$ cat src/rtl/cpu_control_pkg.sv
// Shared definitions for the cpu_control sequencer: step encoding, opcodes and
// instruction field positions.
package cpu_ctrl_pkg;

   typedef enum logic [1:0] {
      T0 = 2'd0,
      T1 = 2'd1,
      T2 = 2'd2,
      T3 = 2'd3
   } state_t;

   localparam logic [2:0] OP_MV  = 3'b000;
   localparam logic [2:0] OP_MVI = 3'b001;
   localparam logic [2:0] OP_ADD = 3'b010;
   localparam logic [2:0] OP_SUB = 3'b011;

   localparam int IR_W      = 9;
   localparam int OP_MSB    = 8;
   localparam int OP_LSB    = 6;
   localparam int RX_MSB    = 5;
   localparam int RX_LSB    = 3;
   localparam int RY_MSB    = 2;
   localparam int RY_LSB    = 0;
   localparam int REG_IDX_W = 3;
   localparam int NUM_REGS  = 8;

   function automatic logic is_alu_op(input logic [2:0] op);
      return (op == OP_ADD) || (op == OP_SUB);
   endfunction

   // Opcodes 100..111 have no defined meaning and execute as a one-step NOP.
   function automatic logic is_reserved(input logic [2:0] op);
      return op[2];
   endfunction

endpackage

$ cat src/rtl/cpu_control_if.sv
// Control/bus handshake between the sequencer (master) and the datapath (slave).
// The illegal flag exists only when CPU_CTRL_ILLEGAL_FLAG_EN is defined.
interface cpu_control_if #(
   parameter int DW   = 16,
   parameter int NREG = 8
);
   logic            run;
   logic [DW-1:0]   din;
   logic            irin;
   logic [NREG-1:0] rin;
   logic [NREG-1:0] rout;
   logic            ain;
   logic            gin;
   logic            gout;
   logic            dinout;
   logic            sub;
   logic            done;
`ifdef CPU_CTRL_ILLEGAL_FLAG_EN
   logic            illegal;

   modport master (
      input  run, din,
      output irin, rin, rout, ain, gin, gout, dinout, sub, done, illegal
   );
   modport slave (
      output run, din,
      input  irin, rin, rout, ain, gin, gout, dinout, sub, done, illegal
   );
`else
   modport master (
      input  run, din,
      output irin, rin, rout, ain, gin, gout, dinout, sub, done
   );
   modport slave (
      output run, din,
      input  irin, rin, rout, ain, gin, gout, dinout, sub, done
   );
`endif
endinterface

$ cat src/rtl/cpu_control_dec3to8.sv
// 3-to-8 one-hot decoder with enable, used for register load/drive selection.
module dec3to8
   import cpu_ctrl_pkg::*;
(
   input  logic [REG_IDX_W-1:0] i_idx,
   input  logic                 i_en,
   output logic [NUM_REGS-1:0]  o_onehot
);

   always_comb begin
      o_onehot = '0;
      if (i_en) o_onehot[i_idx] = 1'b1;
   end

endmodule

$ cat src/rtl/cpu_control.sv
// Instruction sequencer: fetches a 9-bit instruction and steps T0..T3 issuing
// one-hot control words. Optional sticky illegal flag: CPU_CTRL_ILLEGAL_FLAG_EN.
module cpu_control
   import cpu_ctrl_pkg::*;
#(
   parameter int NREG = 8,
   parameter int DW   = 16
)(
   input  logic clock,
   input  logic reset,
   cpu_control_if.master bus
);

   state_t              r_state;
   state_t              w_next;
   logic [IR_W-1:0]     r_ir;
   logic [2:0]          w_op;
   logic [2:0]          w_rx;
   logic [2:0]          w_ry;
   logic                w_rin_en;
   logic                w_rout_en;
   logic [2:0]          w_rin_idx;
   logic [2:0]          w_rout_idx;
   logic [NREG-1:0]     w_rin;
   logic [NREG-1:0]     w_rout;
   logic                w_irin;
   logic                w_ain;
   logic                w_gin;
   logic                w_gout;
   logic                w_dinout;
   logic                w_sub;
   logic                w_done;
   logic                w_unused_din_hi;

   // Upper din bits carry immediates for the datapath; the decoder never looks at them.
   assign w_unused_din_hi = ^bus.din[DW-1:IR_W];

   assign w_op = r_ir[OP_MSB:OP_LSB];
   assign w_rx = r_ir[RX_MSB:RX_LSB];
   assign w_ry = r_ir[RY_MSB:RY_LSB];

   always_ff @(posedge clock) begin
      if (reset) begin
         r_state <= T0;
         r_ir    <= '0;
      end else begin
         r_state <= w_next;
         if (w_irin) r_ir <= bus.din[IR_W-1:0];
      end
   end

   always_comb begin
      w_next = r_state;
      case (r_state)
         T0:      if (bus.run) w_next = T1;
         T1:      w_next = is_alu_op(w_op) ? T2 : T0;
         T2:      w_next = T3;
         T3:      w_next = T0;
         default: w_next = T0;
      endcase
   end

   always_comb begin
      w_irin     = 1'b0;
      w_rin_en   = 1'b0;
      w_rin_idx  = w_rx;
      w_rout_en  = 1'b0;
      w_rout_idx = w_rx;
      w_ain      = 1'b0;
      w_gin      = 1'b0;
      w_gout     = 1'b0;
      w_dinout   = 1'b0;
      w_sub      = 1'b0;
      w_done     = 1'b0;
      case (r_state)
         T0: w_irin = bus.run;
         T1: begin
            case (w_op)
               OP_MV: begin
                  w_rout_en  = 1'b1;
                  w_rout_idx = w_ry;
                  w_rin_en   = 1'b1;
                  w_done     = 1'b1;
               end
               OP_MVI: begin
                  w_dinout = 1'b1;
                  w_rin_en = 1'b1;
                  w_done   = 1'b1;
               end
               OP_ADD, OP_SUB: begin
                  w_rout_en = 1'b1;
                  w_ain     = 1'b1;
               end
               default: w_done = 1'b1;
            endcase
         end
         T2: begin
            if (is_alu_op(w_op)) begin
               w_rout_en  = 1'b1;
               w_rout_idx = w_ry;
               w_gin      = 1'b1;
               w_sub      = w_op[0];
            end
         end
         T3: begin
            w_gout   = 1'b1;
            w_rin_en = 1'b1;
            w_done   = 1'b1;
         end
         default: ;
      endcase
   end

   dec3to8 u_dec_rin (
      .i_idx    (w_rin_idx),
      .i_en     (w_rin_en),
      .o_onehot (w_rin)
   );

   dec3to8 u_dec_rout (
      .i_idx    (w_rout_idx),
      .i_en     (w_rout_en),
      .o_onehot (w_rout)
   );

   assign bus.irin   = w_irin;
   assign bus.rin    = w_rin;
   assign bus.rout   = w_rout;
   assign bus.ain    = w_ain;
   assign bus.gin    = w_gin;
   assign bus.gout   = w_gout;
   assign bus.dinout = w_dinout;
   assign bus.sub    = w_sub;
   assign bus.done   = w_done;

`ifdef CPU_CTRL_ILLEGAL_FLAG_EN
   logic r_illegal;

   // Raised on the edge that leaves T1 of a reserved opcode; only reset clears it.
   always_ff @(posedge clock) begin
      if (reset)                                      r_illegal <= 1'b0;
      else if (r_state == T1 && is_reserved(w_op))    r_illegal <= 1'b1;
   end

   assign bus.illegal = r_illegal;
`else
   // Reserved opcodes execute as silent NOPs with no flag.
`endif

endmodule

$ cat src/flat_wrapper.sv
// flat-port wrapper written by rule: the top's interface ports become plain ports
module cpu_control_flat import cpu_ctrl_pkg::*;
#(
   parameter int NREG = 8,
   parameter int DW   = 16
)
  (clock, reset, bus_run, bus_din, bus_irin, bus_rin, bus_rout, bus_ain, bus_gin, bus_gout, bus_dinout, bus_sub, bus_done);
  cpu_control_if #(.DW(DW), .NREG(NREG)) bus_i ();
  input  logic clock;
  input  logic reset;
  input wire logic [$bits(bus_i.run)-1:0] bus_run;
  input wire logic [$bits(bus_i.din)-1:0] bus_din;
  output wire logic [$bits(bus_i.irin)-1:0] bus_irin;
  output wire logic [$bits(bus_i.rin)-1:0] bus_rin;
  output wire logic [$bits(bus_i.rout)-1:0] bus_rout;
  output wire logic [$bits(bus_i.ain)-1:0] bus_ain;
  output wire logic [$bits(bus_i.gin)-1:0] bus_gin;
  output wire logic [$bits(bus_i.gout)-1:0] bus_gout;
  output wire logic [$bits(bus_i.dinout)-1:0] bus_dinout;
  output wire logic [$bits(bus_i.sub)-1:0] bus_sub;
  output wire logic [$bits(bus_i.done)-1:0] bus_done;
  assign bus_i.run = bus_run;
  assign bus_i.din = bus_din;
  assign bus_irin = bus_i.irin;
  assign bus_rin = bus_i.rin;
  assign bus_rout = bus_i.rout;
  assign bus_ain = bus_i.ain;
  assign bus_gin = bus_i.gin;
  assign bus_gout = bus_i.gout;
  assign bus_dinout = bus_i.dinout;
  assign bus_sub = bus_i.sub;
  assign bus_done = bus_i.done;
  cpu_control #(.NREG(NREG), .DW(DW)) u_core (.clock(clock), .reset(reset), .bus(bus_i));
endmodule
$ cat config.mk
export PLATFORM = asap7
export DESIGN_NAME = cpu_control_flat
export DESIGN_NICKNAME = d
export VERILOG_FILES = /design/src/rtl/cpu_control_pkg.sv /design/src/rtl/cpu_control_if.sv /design/src/rtl/cpu_control_dec3to8.sv /design/src/rtl/cpu_control.sv /design/src/flat_wrapper.sv
export SDC_FILE = /design/constraint.sdc
export NUM_CORES = 1
export LEC_CHECK = 0
export BUFFER_PORTS_ARGS = -buffer_cell BUFx4_ASAP7_75t_R
export CAP_MARGIN = 30
export CORE_ASPECT_RATIO = 1.5
export CORE_UTILIZATION = 30
export CORNER = TC
export CTS_CLUSTER_DIAMETER = 25
export CTS_CLUSTER_SIZE = 40
export DETAILED_ROUTE_END_ITERATION = 10
export PLACE_DENSITY_LB_ADDON = 0.2
export SLEW_MARGIN = 15
export SYNTH_ARGS = -nofsm -noshare
export SYNTH_HDL_FRONTEND = slang
export SYNTH_SLANG_ARGS = --single-unit
$ cat constraint.sdc
# times in ps, capacitances in fF
create_clock -name clock -period 290 [get_ports clock]
set_input_delay 29 -clock clock [delete_from_list [all_inputs] [get_ports clock]]
set_output_delay 29 -clock clock [all_outputs]
set_load 0.5 [all_outputs]
# After elaboration in Yosys (flattened, before gate mapping)
# Cells that the tools add are included.
[word_totals] regBits=11 in_bits=19
[classes] order_cmp=4 n_eq_ne=7 n_mux=28 reduce_logical=8
[ops] operator="8-bit 2-to-1 mux" count=2
[ops] operator="1-bit 2-to-1 mux" count=15
[ops] operator="3-bit by 4-bit less-than comparator with 1-bit output (second input constant)" count=2
[ops] operator="2-bit one-hot mux with 4 select lines" count=1
[ops] operator="1-bit demux with 3-bit select" count=2
[ops] operator="3-bit by 2-bit equality test with 1-bit output (second input constant)" count=2
[ops] operator="3-bit by 1-bit >= comparator with 1-bit output (second input constant)" count=2
[ops] operator="3-bit 2-to-1 mux" count=2
[ops] operator="1-bit one-hot mux with 2 select lines" count=3
[ops] operator="3-bit one-hot mux with 2 select lines" count=1
[ops] operator="2-bit equality test (second input constant)" count=2
[ops] operator="2-bit 2-to-1 mux" count=2
[ops] operator="2-bit OR reduction" count=2
[ops] operator="3-bit by 1-bit equality test with 1-bit output (second input constant)" count=1
[ops] operator="3-bit logical NOT" count=1
[ops] operator="3-bit OR reduction" count=1
[ops] operator="2-bit by 1-bit equality test with 1-bit output (second input constant)" count=1
[ops] operator="1-bit logical AND" count=2
[ops] operator="2-bit logical NOT" count=1
[ops] operator="2-bit inequality test (second input constant)" count=1
[ops] operator="1-bit logical OR" count=1

# Logic depth before layout (Yosys ltp)
# Gate-level depths: netlist (run 1).
[logic_depth] depth_word=9 depth_mapped=6 ltp_nobuf=5

# Modules after synthesis
# From an unflattened synthesis (run 1), not the netlist that was laid out.
[unflattened] hier_cells=91 hier_area_um2=10.614
[by_module_without_submodules] module="cpu_control" instances=1 cells_each=67 area_each_um2=8.252 seq_area_each_um2=3.208
[by_module_without_submodules] module="dec3to8" instances=2 cells_each=12 area_each_um2=1.181 seq_area_each_um2=0.000

# Least setup slack after synthesis (run 1)
# Ideal clock, no wire load.
[synth_path] path_kind="register to output" from="register u_core.r_state[1]" to="output bus_rout[0]" arrival_time_ps=214.7 required_ps=261.0 slack_ps=46.3 stages_incl_launch_ff=7 n_path_buf=1 cell_sequence="DFFHQNx1 > INVx2 > AND3x1 > BUFx6f > OA211x2 > OA21x2 > AND2x2"
[synth_between] elab_chain_len=7
[synth_rtl] item="from (decl)" line="cpu_control.sv:14" source="state_t r_state;"
[synth_rtl] item="from (signal assigned)" line="cpu_control.sv:47" source="r_state <= w_next;"
[synth_rtl] item="2-bit equality test or 2-bit by 1-bit equality test with 1-bit output (tied branches)" line="cpu_control.sv:75" source="case (r_state)"
[synth_rtl] item="3-bit one-hot mux with 2 select lines" line="cpu_control.sv:75"
[synth_rtl] item="3-bit by 4-bit less-than comparator with 1-bit output (not written as such) or 3-bit by 1-bit >= comparator with 1-bit output (tied branches)" line="cpu_control_dec3to8.sv:12" source="if (i_en) o_onehot[i_idx] = 1'b1;"
[synth_rtl] item="1-bit logical AND (not written as such)" line="cpu_control_dec3to8.sv:12"
[synth_rtl] item="1-bit 2-to-1 mux (not written as such)" line="cpu_control_dec3to8.sv:12"
[synth_rtl] item="1-bit demux with 3-bit select" line="cpu_control_dec3to8.sv:12"
[synth_rtl] item="8-bit 2-to-1 mux *" line="cpu_control_dec3to8.sv:12"
[synth_rtl] item="to (decl)" line="flat_wrapper.sv:15" source="output wire logic [$bits(bus_i.rout)-1:0] bus_rout;"
# Mark *: on every way between the ends. The rest lies on a longest branch, timed or not.

# Final worst setup path (run 1)
[layout_path] from="register u_core.r_state[0]" to="output bus_rout[2]"
# The elaborated chain is that of the path after synthesis.

==> results of run 1 <==
[repair_timing]
action                                  CTS  global route
pin swaps                                11             4
setup buffers                             1             4
endpoints found under the setup margin    8             9
gates resized for setup                  17             2
[worst max path at each step]
stage | cells after the start | start | end | slack [ps]
CTS | 6 | u_core.r_state[0]$_SDFFE_PP0P_ | bus_rout[2] | -19
detailed placement | 6 | u_core.r_state[0]$_SDFFE_PP0P_ | bus_rout[3] | 19
global route | 6 | u_core.r_state[0]$_SDFFE_PP0P_ | bus_rout[2] | -26
finish | 6 | u_core.r_state[0]$_SDFFE_PP0P_ | bus_rout[2] | -17
floorplan | 6 | u_core.r_state[1]$_SDFFE_PP0P_ | bus_rout[0] | 46
global placement | 6 | u_core.r_state[0]$_SDFFE_PP0P_ | bus_rout[1] | 22
[sequential cells by signal, indices dropped and copies added (netlist names)]
register / cells
u_core.r_state: 2
u_core.r_ir: 9
[cell type report]
| cell class | count | area share |
|---|---|---|
| tap | 56 | 0.0902 |
| multi-input combinational | 75 | 0.408 |
| sequential | 11 | 0.177 |
| timing repair buffer | 44 | 0.263 |
| inverter | 14 | 0.0379 |
| clock buffer | 4 | 0.0234 |
[layout by cell type (no fill, tap or decap), types with 2 or more instances in the layout]
cell type	instances
BUFx4	25
AND2x2	20
OA211x2	16
DFFHQNx1	11
INVx1	10
BUFx6f	9
BUFx3	9
OR2x2	7
AO21x1	6
NOR2x1	5
AND3x1	5
INVx2	3
NAND2x1	3
BUFx2	3
AND4x2	2
OA21x2	2
OAI21x1	2
[worst reg2reg max path, delay by kind of cell, from the launching register on]
kind                   cells  stage delay [ps]
DFF                        1               70
and+or+nand+nor            2               65
buffers and inverters      5              101
AOI/OAI and AO/OA          1               34
[power breakdown]
| group | switching [W] | total [W] | internal [W] |
|---|---|---|---|
| Clock | 0.0000150 | 0.0000399 | 0.0000250 |
| Combinational | 0.0000161 | 0.0000408 | 0.0000247 |
| Sequential | 0.00000393 | 0.0000530 | 0.0000491 |
[through the flow]
| step | total power (W) | worst slack, ps |
|---|---|---|
| after floorplan | 0.0000825 | 46.3 |
| after global placement | 0.0000925 | 21.8 |
| after detailed placement | 0.0000929 | 18.7 |
| after CTS | 0.000133 | -19.3 |
| after global routing | 0.000139 | -26.3 |
| final | 0.000134 | -16.8 |
[routing by layer]
layer / global-route usage / routed length [um] / part of all wire
M2: 0.0753 / 76 / 0.32
M3: 0.103 / 128 / 0.54
M4: 0.0140 / 15 / 0.064
M5: 0.0251 / 16 / 0.068
M6: 0 / 0 / 0
M7: 0 / 0 / 0
[cell families (layout without fill, tap and decap cells)]
| group | after synthesis | in the layout | synth area share |
|---|---|---|---|
| buf+inv | 19 | 62 | 0.106 |
| compound gates | 26 | 26 | 0.239 |
| simple gates | 49 | 49 | 0.383 |
| flops | 11 | 11 | 0.271 |
==> flow_summary.toml, run 1 <==
[run_status]
status = "finished, violations left"
violations = "negative setup slack"

[drt]
drt-vias-per-instance = 4.96
drc = 0
drt-wirelength-per-cell_um = 1.16
drt-total-wl_um = 236
drtAntennaViolNets = 0
drtIter0Drc = 40
via_count = 1012
drt_pass1_iterations = 3

[timing]
slew_headroom = 0.804
setup_viol = 8
fin_skew_ps = 3.03
setup_slack_ps = -16.8
fmax_mhz = 3260
tightest_slew_ps = 62.9
drv_slew = 0
final_hold_viol_count = 0
fin_crit_sh = 1.06
finalSetupTns_ps = -126
worst_hold_slack_ps = 26.0
grt_setup_unrepaired = "yes"
final.min_clock_period_ps = 307

[power_and_ir_drop]
total_leakage_power_nw = 20.7
power.density_nw_per_um2 = 7390
ir_drop_v = 0.00161

[clock_tree]
clkTransAtPathRegs_ps = 22
cts_htree_levels = 1
root_buffer = "BUFx2"
cts_max_path_buffers = 2
numCtsBuffers = 3
cts_hold_buf = 0
insertion_delay_ps = 40
cts_sinks = 11
cts_tree = "done"

[setup_path]
cp-start-kind = "flip-flop"
worst_r2r_startpoint = "u_core.r_state[0]$_SDFFE_PP0P_"
ff2ff_setup_slack_ps = 17
r2r_cells = 8
path_cells = "INVx2 -> AND4x2 -> OA211x2 -> OA21x2 -> AND2x2 -> BUFx6f"
end_kind = "primary output"
critical_path_buf_inv_count = 2
slowest_stage = "DFFHQNx1"
cp_data_required_time_ps = 261
timing.rr.end = "u_core.r_ir[8]$_SDFFE_PP0P_"
cp.arrival_ps = 278
critical_path_class = "flip-flop to primary output"
cp_top_family = "simple AND/OR/NAND/NOR gates"
critPathMaxFanout = 6
critPathMaxStageDelay_ps = 69

[grt]
grt_pass1_wl_um = 401
grt_max_degree = 12
globalRouteTotalUtil = 0.0451
grt_overflow = 0
grt_pass1_vias = 1005

[synth]
syn_area_um2 = 11.8
synth_top_area_cell = "DFFHQNx1"
synth_cells = 105
yosys-top-cells-count = "AND2x2, OA211x2, DFFHQNx1"
synth_top_area_share = 0.271
syn_nets = 124
ys.flop_type = "DFFHQNx1"
synth_cell_types = 21
yosysMostFrequentCell = "AND2x2"
synth-seq-cells = 11
synthTopCellsByArea = "DFFHQNx1, OA211x2, AND2x2, OR2x2, AO21x1"
avgSynthCellArea_um2 = 0.113
async_flop_share = 0
ys_warn_count = 1
seq_area_frac_synth = 0.271

[placement]
hpwlAfterDp_um = 216
dp_cells = 195
place.gp.congestion = 0.498
io_buffers = 34
placed_cell_area_um2 = 16.8

[floorplan]
ios = 42
rows = 28
core_um2 = 38.4
fp.dieArea_um2 = 69.0
die_y_um = 9.69
initial_core_util = 0.308
die_x_um = 7.13

[worst_hold_path]
hold_class = "primary input to flip-flop"
holdPathStages = 2
hold_start = "bus_din[3]"
holdPathEnd = "u_core.r_ir[3]$_SDFFE_PP0P_"

[final_layout]
utilization = 0.472
drive_gt1_frac = 0.696
final_cells = 204
fin_nets = 168
n_antenna_cell = 0
multi_input_area_um2 = 7.38
seqCellArea_um2 = 3.21
fill_cells = 214
area_growth_pct = 53.0
fin_area_um2 = 18.1

[flow_run]
maxCapViolCount = 0
Note: power is estimated with default switching activity, not from simulation.
==> run 2, diff against run 1 <==
--- a/config.mk
+++ b/config.mk
@@ -8,6 +8,7 @@
 export BUFFER_PORTS_ARGS = -buffer_cell BUFx4_ASAP7_75t_R
 export CAP_MARGIN = 30
 export CORE_ASPECT_RATIO = 1.5
+export CORE_MARGIN = 3
 export CORE_UTILIZATION = 30
 export CORNER = TC
 export CTS_CLUSTER_DIAMETER = 25
==> run 2 against run 1 <==
The flow still finishes with violations (negative setup slack). Via count is 1.3% higher. Worst hold slack worse by 0.17 ps. Power is 1.6% higher. Global-route usage is 2.1 points lower. Design area is 2.1% higher. Fmax is 2.2% higher. Combinational power is 5% higher. Sequential power hardly changed. Clock skew hardly changed. Register-to-register slack better by 26 ps. Wire length is 31% higher. Critical endpoint is now bus_rout[1].
==> flow_summary.toml, run 2 (synthesis gave the netlist of run 1 again) <==
[run_status]
status = "finished, violations left"
violations = "negative setup slack"

[setup_path]
critPathMaxFanout = 5
end_kind = "primary output"
cp-startpoint = "u_core.r_state[0]$_SDFFE_PP0P_"
cp.arrival_ps = 271
critical_path_class = "flip-flop to primary output"
cp-start-kind = "flip-flop"
cp_data_required_time_ps = 261
worst_r2r_startpoint = "u_core.r_state[0]$_SDFFE_PP0P_"

[drt]
drtIter0Drc = 49
drt_pass1_iterations = 2
drc = 0
m3_length_um = 157
drt-total-wl_um = 310
via_count = 1025
drt-m2-wl_um = 88
routed-wl-m4_um = 41
drtAntennaViolNets = 0
drt-vias-per-instance = 5.00
drt-wirelength-per-cell_um = 1.51

[timing]
setup_slack_ps = -10.3
slew_headroom = 0.799
fin_skew_ps = 3.08
fin_crit_sh = 1.04
drv_slew = 0
final.min_clock_period_ps = 300
fmax_mhz = 3330
setup_viol = 8
final_hold_viol_count = 0
worst_hold_slack_ps = 25.8
tightest_slew_ps = 64.3
grt_setup_unrepaired = "yes"

[worst_hold_path]
hold_class = "primary input to flip-flop"
hold_start = "bus_din[0]"

[final_layout]
fin_area_um2 = 18.5
multi_input_area_um2 = 7.57
final_cells = 205
largest_reg_flops = 9
mostFrequentLayoutCells = "BUFx4, AND2x2, OA211x2"
largest-register = "u_core.r_ir"
fin_nets = 171
drive_gt1_frac = 0.709
area_growth_pct = 56.2
n_antenna_cell = 0
final_common_cell = "BUFx4"
largestRegisters = "u_core.r_ir (9), u_core.r_state (2)"
fill_cells = 212
seqCellArea_um2 = 3.21

[flow_run]
maxCapViolCount = 0

[power_and_ir_drop]
total_leakage_power_nw = 21.7
ir_drop_v = 0.00193
power.density_nw_per_um2 = 7360

[clock_tree]
insertion_delay_ps = 40
cts_max_path_buffers = 2
root_buffer = "BUFx2"
cts_htree_levels = 1
cts_sinks = 11
numCtsBuffers = 3
clkTransAtPathRegs_ps = 23
cts_hold_buf = 0
cts_tree = "done"

[grt]
grt_pass1_wl_um = 481
globalRouteTotalUtil = 0.0246
grt_pass1_vias = 1007
grt_overflow = 0
grt_max_degree = 13

[placement]
placed_cell_area_um2 = 16.7
dp_cells = 193
place_ws_ps = 25.0
place.gp.congestion = 0.456
hpwlAfterDp_um = 280
io_buffers = 34

[floorplan]
fp.dieArea_um2 = 152
die_y_um = 13.7
ios = 42
core_um2 = 37.0
die_x_um = 11.1
rows = 27
initial_core_util = 0.320
## run 2: changes by cell type in the layout (fill, tap and decap cells not counted), sizes merged
cell / before / now
BUF: 48 / 51
## run 2: per-stage QoR
| stage | utilization | TNS [ps] | power [W] |
|---|---|---|---|
| after floorplan | - | 0 | 0.0000825 |
| after global placement | 0.452 | 0 | 0.0000923 |
| final | 0.499 | -63.9 | 0.000136 |
| after detailed placement | 0.452 | 0 | 0.0000926 |
| after CTS | 0.476 | -84.4 | 0.000132 |
| after global routing | 0.499 | -139 | 0.000140 |
## run 2: report_power, final
group / total [W] / switching [W] / leakage [nW] / internal, W
Sequential: 0.0000530 / 0.00000393 / 2.49 / 0.0000491
Combinational: 0.0000428 / 0.0000171 / 18.7 / 0.0000256
Clock: 0.0000402 / 0.0000152 / 0.512 / 0.0000250
## run 2: layer usage
metal / share of wire / GRT usage / vias up
M1: - / - / 450
M5: 0.071 / 0.0115 / 0
M3: 0.51 / 0.0518 / 49
M7: 0 / 0 / -
M6: 0 / 0 / 0
M2: 0.28 / 0.0366 / 504
M4: 0.13 / 0.0200 / 22
## run 2: path summary, 6_finish.rpt
check / end / slack (ps) / depth (start not counted)
setup / recovery: bus_rout[1] / -10 / 7
hold / removal: u_core.r_ir[0]$_SDFFE_PP0P_ / 26 / 2
setup reg to reg: u_core.r_ir[5]$_SDFFE_PP0P_ / 43 / 6
hold reg to reg: u_core.r_ir[0]$_SDFFE_PP0P_ / 84 / 2
## run 2: final cells by class
type | instances | share of cell area
multi-input cells | 75 | 0.410
repair buffers | 47 | 0.272
flip-flops and latches | 11 | 0.174
well taps | 54 | 0.0852
inverters | 14 | 0.0371
clock buffers | 4 | 0.0229
## run 2: critical path, stage by stage (launching register included)
cell,delay (ps)
DFFHQNx1,69
INVx2,19
AND4x2,40
BUFx6f,20
OA211x2,25
AO21x1,20
AND2x2,23
BUFx6f,15
## run 2: repair_timing
action | 4_1_cts | 5_1_grt
setup endpoints to repair | 9 | 9
setup buffers | 1 | 7
hold endpoints to repair | 0 | 0
pin swaps | 12 | 6
resized for setup | 19 | 3
==> run 3, diff against run 2 <==
--- a/config.mk
+++ b/config.mk
@@ -14,6 +14,8 @@
 export CTS_CLUSTER_DIAMETER = 25
 export CTS_CLUSTER_SIZE = 40
 export DETAILED_ROUTE_END_ITERATION = 10
+export GPL_ROUTABILITY_DRIVEN = 0
+export MAX_ROUTING_LAYER = M5
 export PLACE_DENSITY_LB_ADDON = 0.2
 export SLEW_MARGIN = 15
 export SYNTH_ARGS = -nofsm -noshare
==> constraint.sdc (replaced) <==
# times in ps, capacitances in fF
create_clock -name clock -period 260 [get_ports clock]
set_input_delay 26 -clock clock [delete_from_list [all_inputs] [get_ports clock]]
set_output_delay 26 -clock clock [all_outputs]
set_load 0.5 [all_outputs]
==> run 3 against run 2 <==
Wire length increased by 4.8%. Flip-flop and latch count unchanged. The flow still finishes with violations (negative setup slack). Highest routed layer unchanged. Clock skew decreased by 0.91 ps. Design area increased by 1.2%. Sequential share of layout area decreased by 0.20 points. Power increased by 3.0%. Register-to-register slack got worse by 27 ps. Clock power decreased by 22%. Combinational power increased by 17%. Count of clock-buffer cells in the layout unchanged. Sequential power increased by 11%.
==> flow_summary.toml, run 3 (synthesis gave the netlist of run 1 again) <==
[run_status]
status = "finished, violations left"
violations = "negative setup slack"

[grt]
globalRouteTotalUtil = 0.0338
grt_max_degree = 12
grtUsagem2 = 0.0384
use_m3 = 0.0581
m4_usage = 0.0168
grt_pass1_vias = 1076
grt_pass1_wl_um = 516
grt_overflow = 0
busiest_layer = "M3"

[timing]
finalSetupTns_ps = -300
fin_skew_ps = 2.17
final_hold_viol_count = 0
setup_viol = 9
grt_setup_unrepaired = "yes"
tightest_slew_ps = 56.8
fin_crit_sh = 1.16
fmax_mhz = 3300
drv_slew = 0
slew_headroom = 0.823
setup_slack_ps = -42.8
final.min_clock_period_ps = 303

[final_layout]
fin_area_um2 = 18.7
area_growth_pct = 58.1
final_common_cell = "BUFx4"
largestRegisters = "u_core.r_ir (9), u_core.r_state (2)"
mostFrequentLayoutCells = "BUFx4, AND2x2, BUFx3"
largest-register = "u_core.r_ir"
utilization = 0.505
n_antenna_cell = 0
largest_reg_flops = 9
final_cells = 211
fin_nets = 177
drive_gt1_frac = 0.726
fill_cells = 228

[setup_path]
slowest_stage = "DFFHQNx1"
worst_r2r_startpoint = "u_core.r_state[1]$_SDFFE_PP0P_"
timing.rr.end = "u_core.r_ir[5]$_SDFFE_PP0P_"
end_kind = "primary output"
critPathMaxStageDelay_ps = 69
cp_data_required_time_ps = 234
cp-start-kind = "flip-flop"
path_cells = "BUFx3 -> OR4x2 -> AND3x2 -> OA21x2 -> AND2x2 -> BUFx4"
cp-startpoint = "u_core.r_state[1]$_SDFFE_PP0P_"
critPathMaxFanout = 5
cp-endpoint = "bus_rout[4]"
cp.arrival_ps = 277
r2r_cells = 6
critical_path_class = "flip-flop to primary output"
ff2ff_setup_slack_ps = 16

[placement]
io_buffers = 34
dp_cells = 199
placed_cell_area_um2 = 17.3
hpwlAfterDp_um = 296

[power_and_ir_drop]
p_total_w = 0.000140
p_switching_w = 0.0000394
power.density_nw_per_um2 = 7490
ir_drop_v = 0.00163
sw_frac_of_total = 0.281
power.share.combinational = 0.358
clockPowerShare = 0.224
power.share.sequential = 0.418
total_leakage_power_nw = 21.8
p_int_w = 0.000101

[floorplan]
rows = 27
initial_core_util = 0.320
fp.dieArea_um2 = 152
ios = 42
die_x_um = 11.1
core_um2 = 37.0
die_y_um = 13.7

[drt]
drt-wirelength-per-cell_um = 1.54
drt_pass1_iterations = 2
drtAntennaViolNets = 0
drc = 0
drt-total-wl_um = 325
drt-vias-per-instance = 5.04
drtIter0Drc = 36
via_count = 1064

[worst_hold_path]
hold_class = "primary input to flip-flop"
holdPathStages = 2
hold_start = "bus_din[3]"

[clock_tree]
cts_sinks = 11
numCtsBuffers = 3
cts_htree_levels = 1
cts_tree = "done"
root_buffer = "BUFx2"
insertion_delay_ps = 39
cts_hold_buf = 0
cts_max_path_buffers = 2
clkTransAtPathRegs_ps = 20

[flow_run]
maxCapViolCount = 0
-- run 3: cell types whose count changed in the layout (fill, tap and decap cells not counted), sizes merged --
cell | before | now
BUF | 51 | 57
-- run 3: layer usage --
layer	up-vias	routed length (um)
M3	49	172
M6	0	0
M4	22	35
M5	0	24
M1	462	-
M7	-	0
M2	531	93
-- run 3: cell type report --
type,instances,area [um2],share of cell area
multi-input combinational,75,7.38,0.395
timing repair buffer,53,5.53,0.296
sequential,11,3.21,0.172
tap,54,1.57,0.0842
inverter,14,0.714,0.0382
clock buffer,4,0.292,0.0156
-- run 3: worst min-delay path by stage --
stage	to	slack, ps
global placement	u_core.r_ir[3]$_SDFFE_PP0P_	69
CTS	u_core.r_ir[3]$_SDFFE_PP0P_	24
detailed placement	u_core.r_ir[3]$_SDFFE_PP0P_	69
finish	u_core.r_ir[3]$_SDFFE_PP0P_	25
floorplan	u_core.r_state[0]$_SDFFE_PP0P_	45
global route	u_core.r_ir[3]$_SDFFE_PP0P_	23
-- run 3: power groups by stage --
stage	sequential [W]	clock, W	combinational, W
after floorplan	0.0000607	0	0.0000313
final	0.0000586	0.0000313	0.0000501
after CTS	0.0000586	0.0000316	0.0000486
after global placement	0.0000605	0	0.0000444
after detailed placement	0.0000606	0	0.0000450
after global routing	0.0000588	0.0000330	0.0000528
-- run 3: stage by stage --
stage               hold WS, ps  worst slack, ps
global route               23.0            -52.6
detailed placement         69.4            -1.11
finish                     24.6            -42.8
floorplan                  45.1             19.3
global placement           69.4          -0.0255
CTS                        24.2            -43.8
-- run 3: worst max-delay path: cells and delay by family (launching register included) --
kind	cells	cell delay, ps
AND/OR/NAND/NOR	3	88
flip-flops	1	69
AO/OA/AOI/OAI	1	27
buffers and inverters	2	53
-- run 3: what timing repair did --
item | in CTS | in global routing
setup buffers | 6 | 4
gates resized for setup | 16 | 3
endpoints found under the setup margin | 19 | 19
pin swaps | 10 | 3
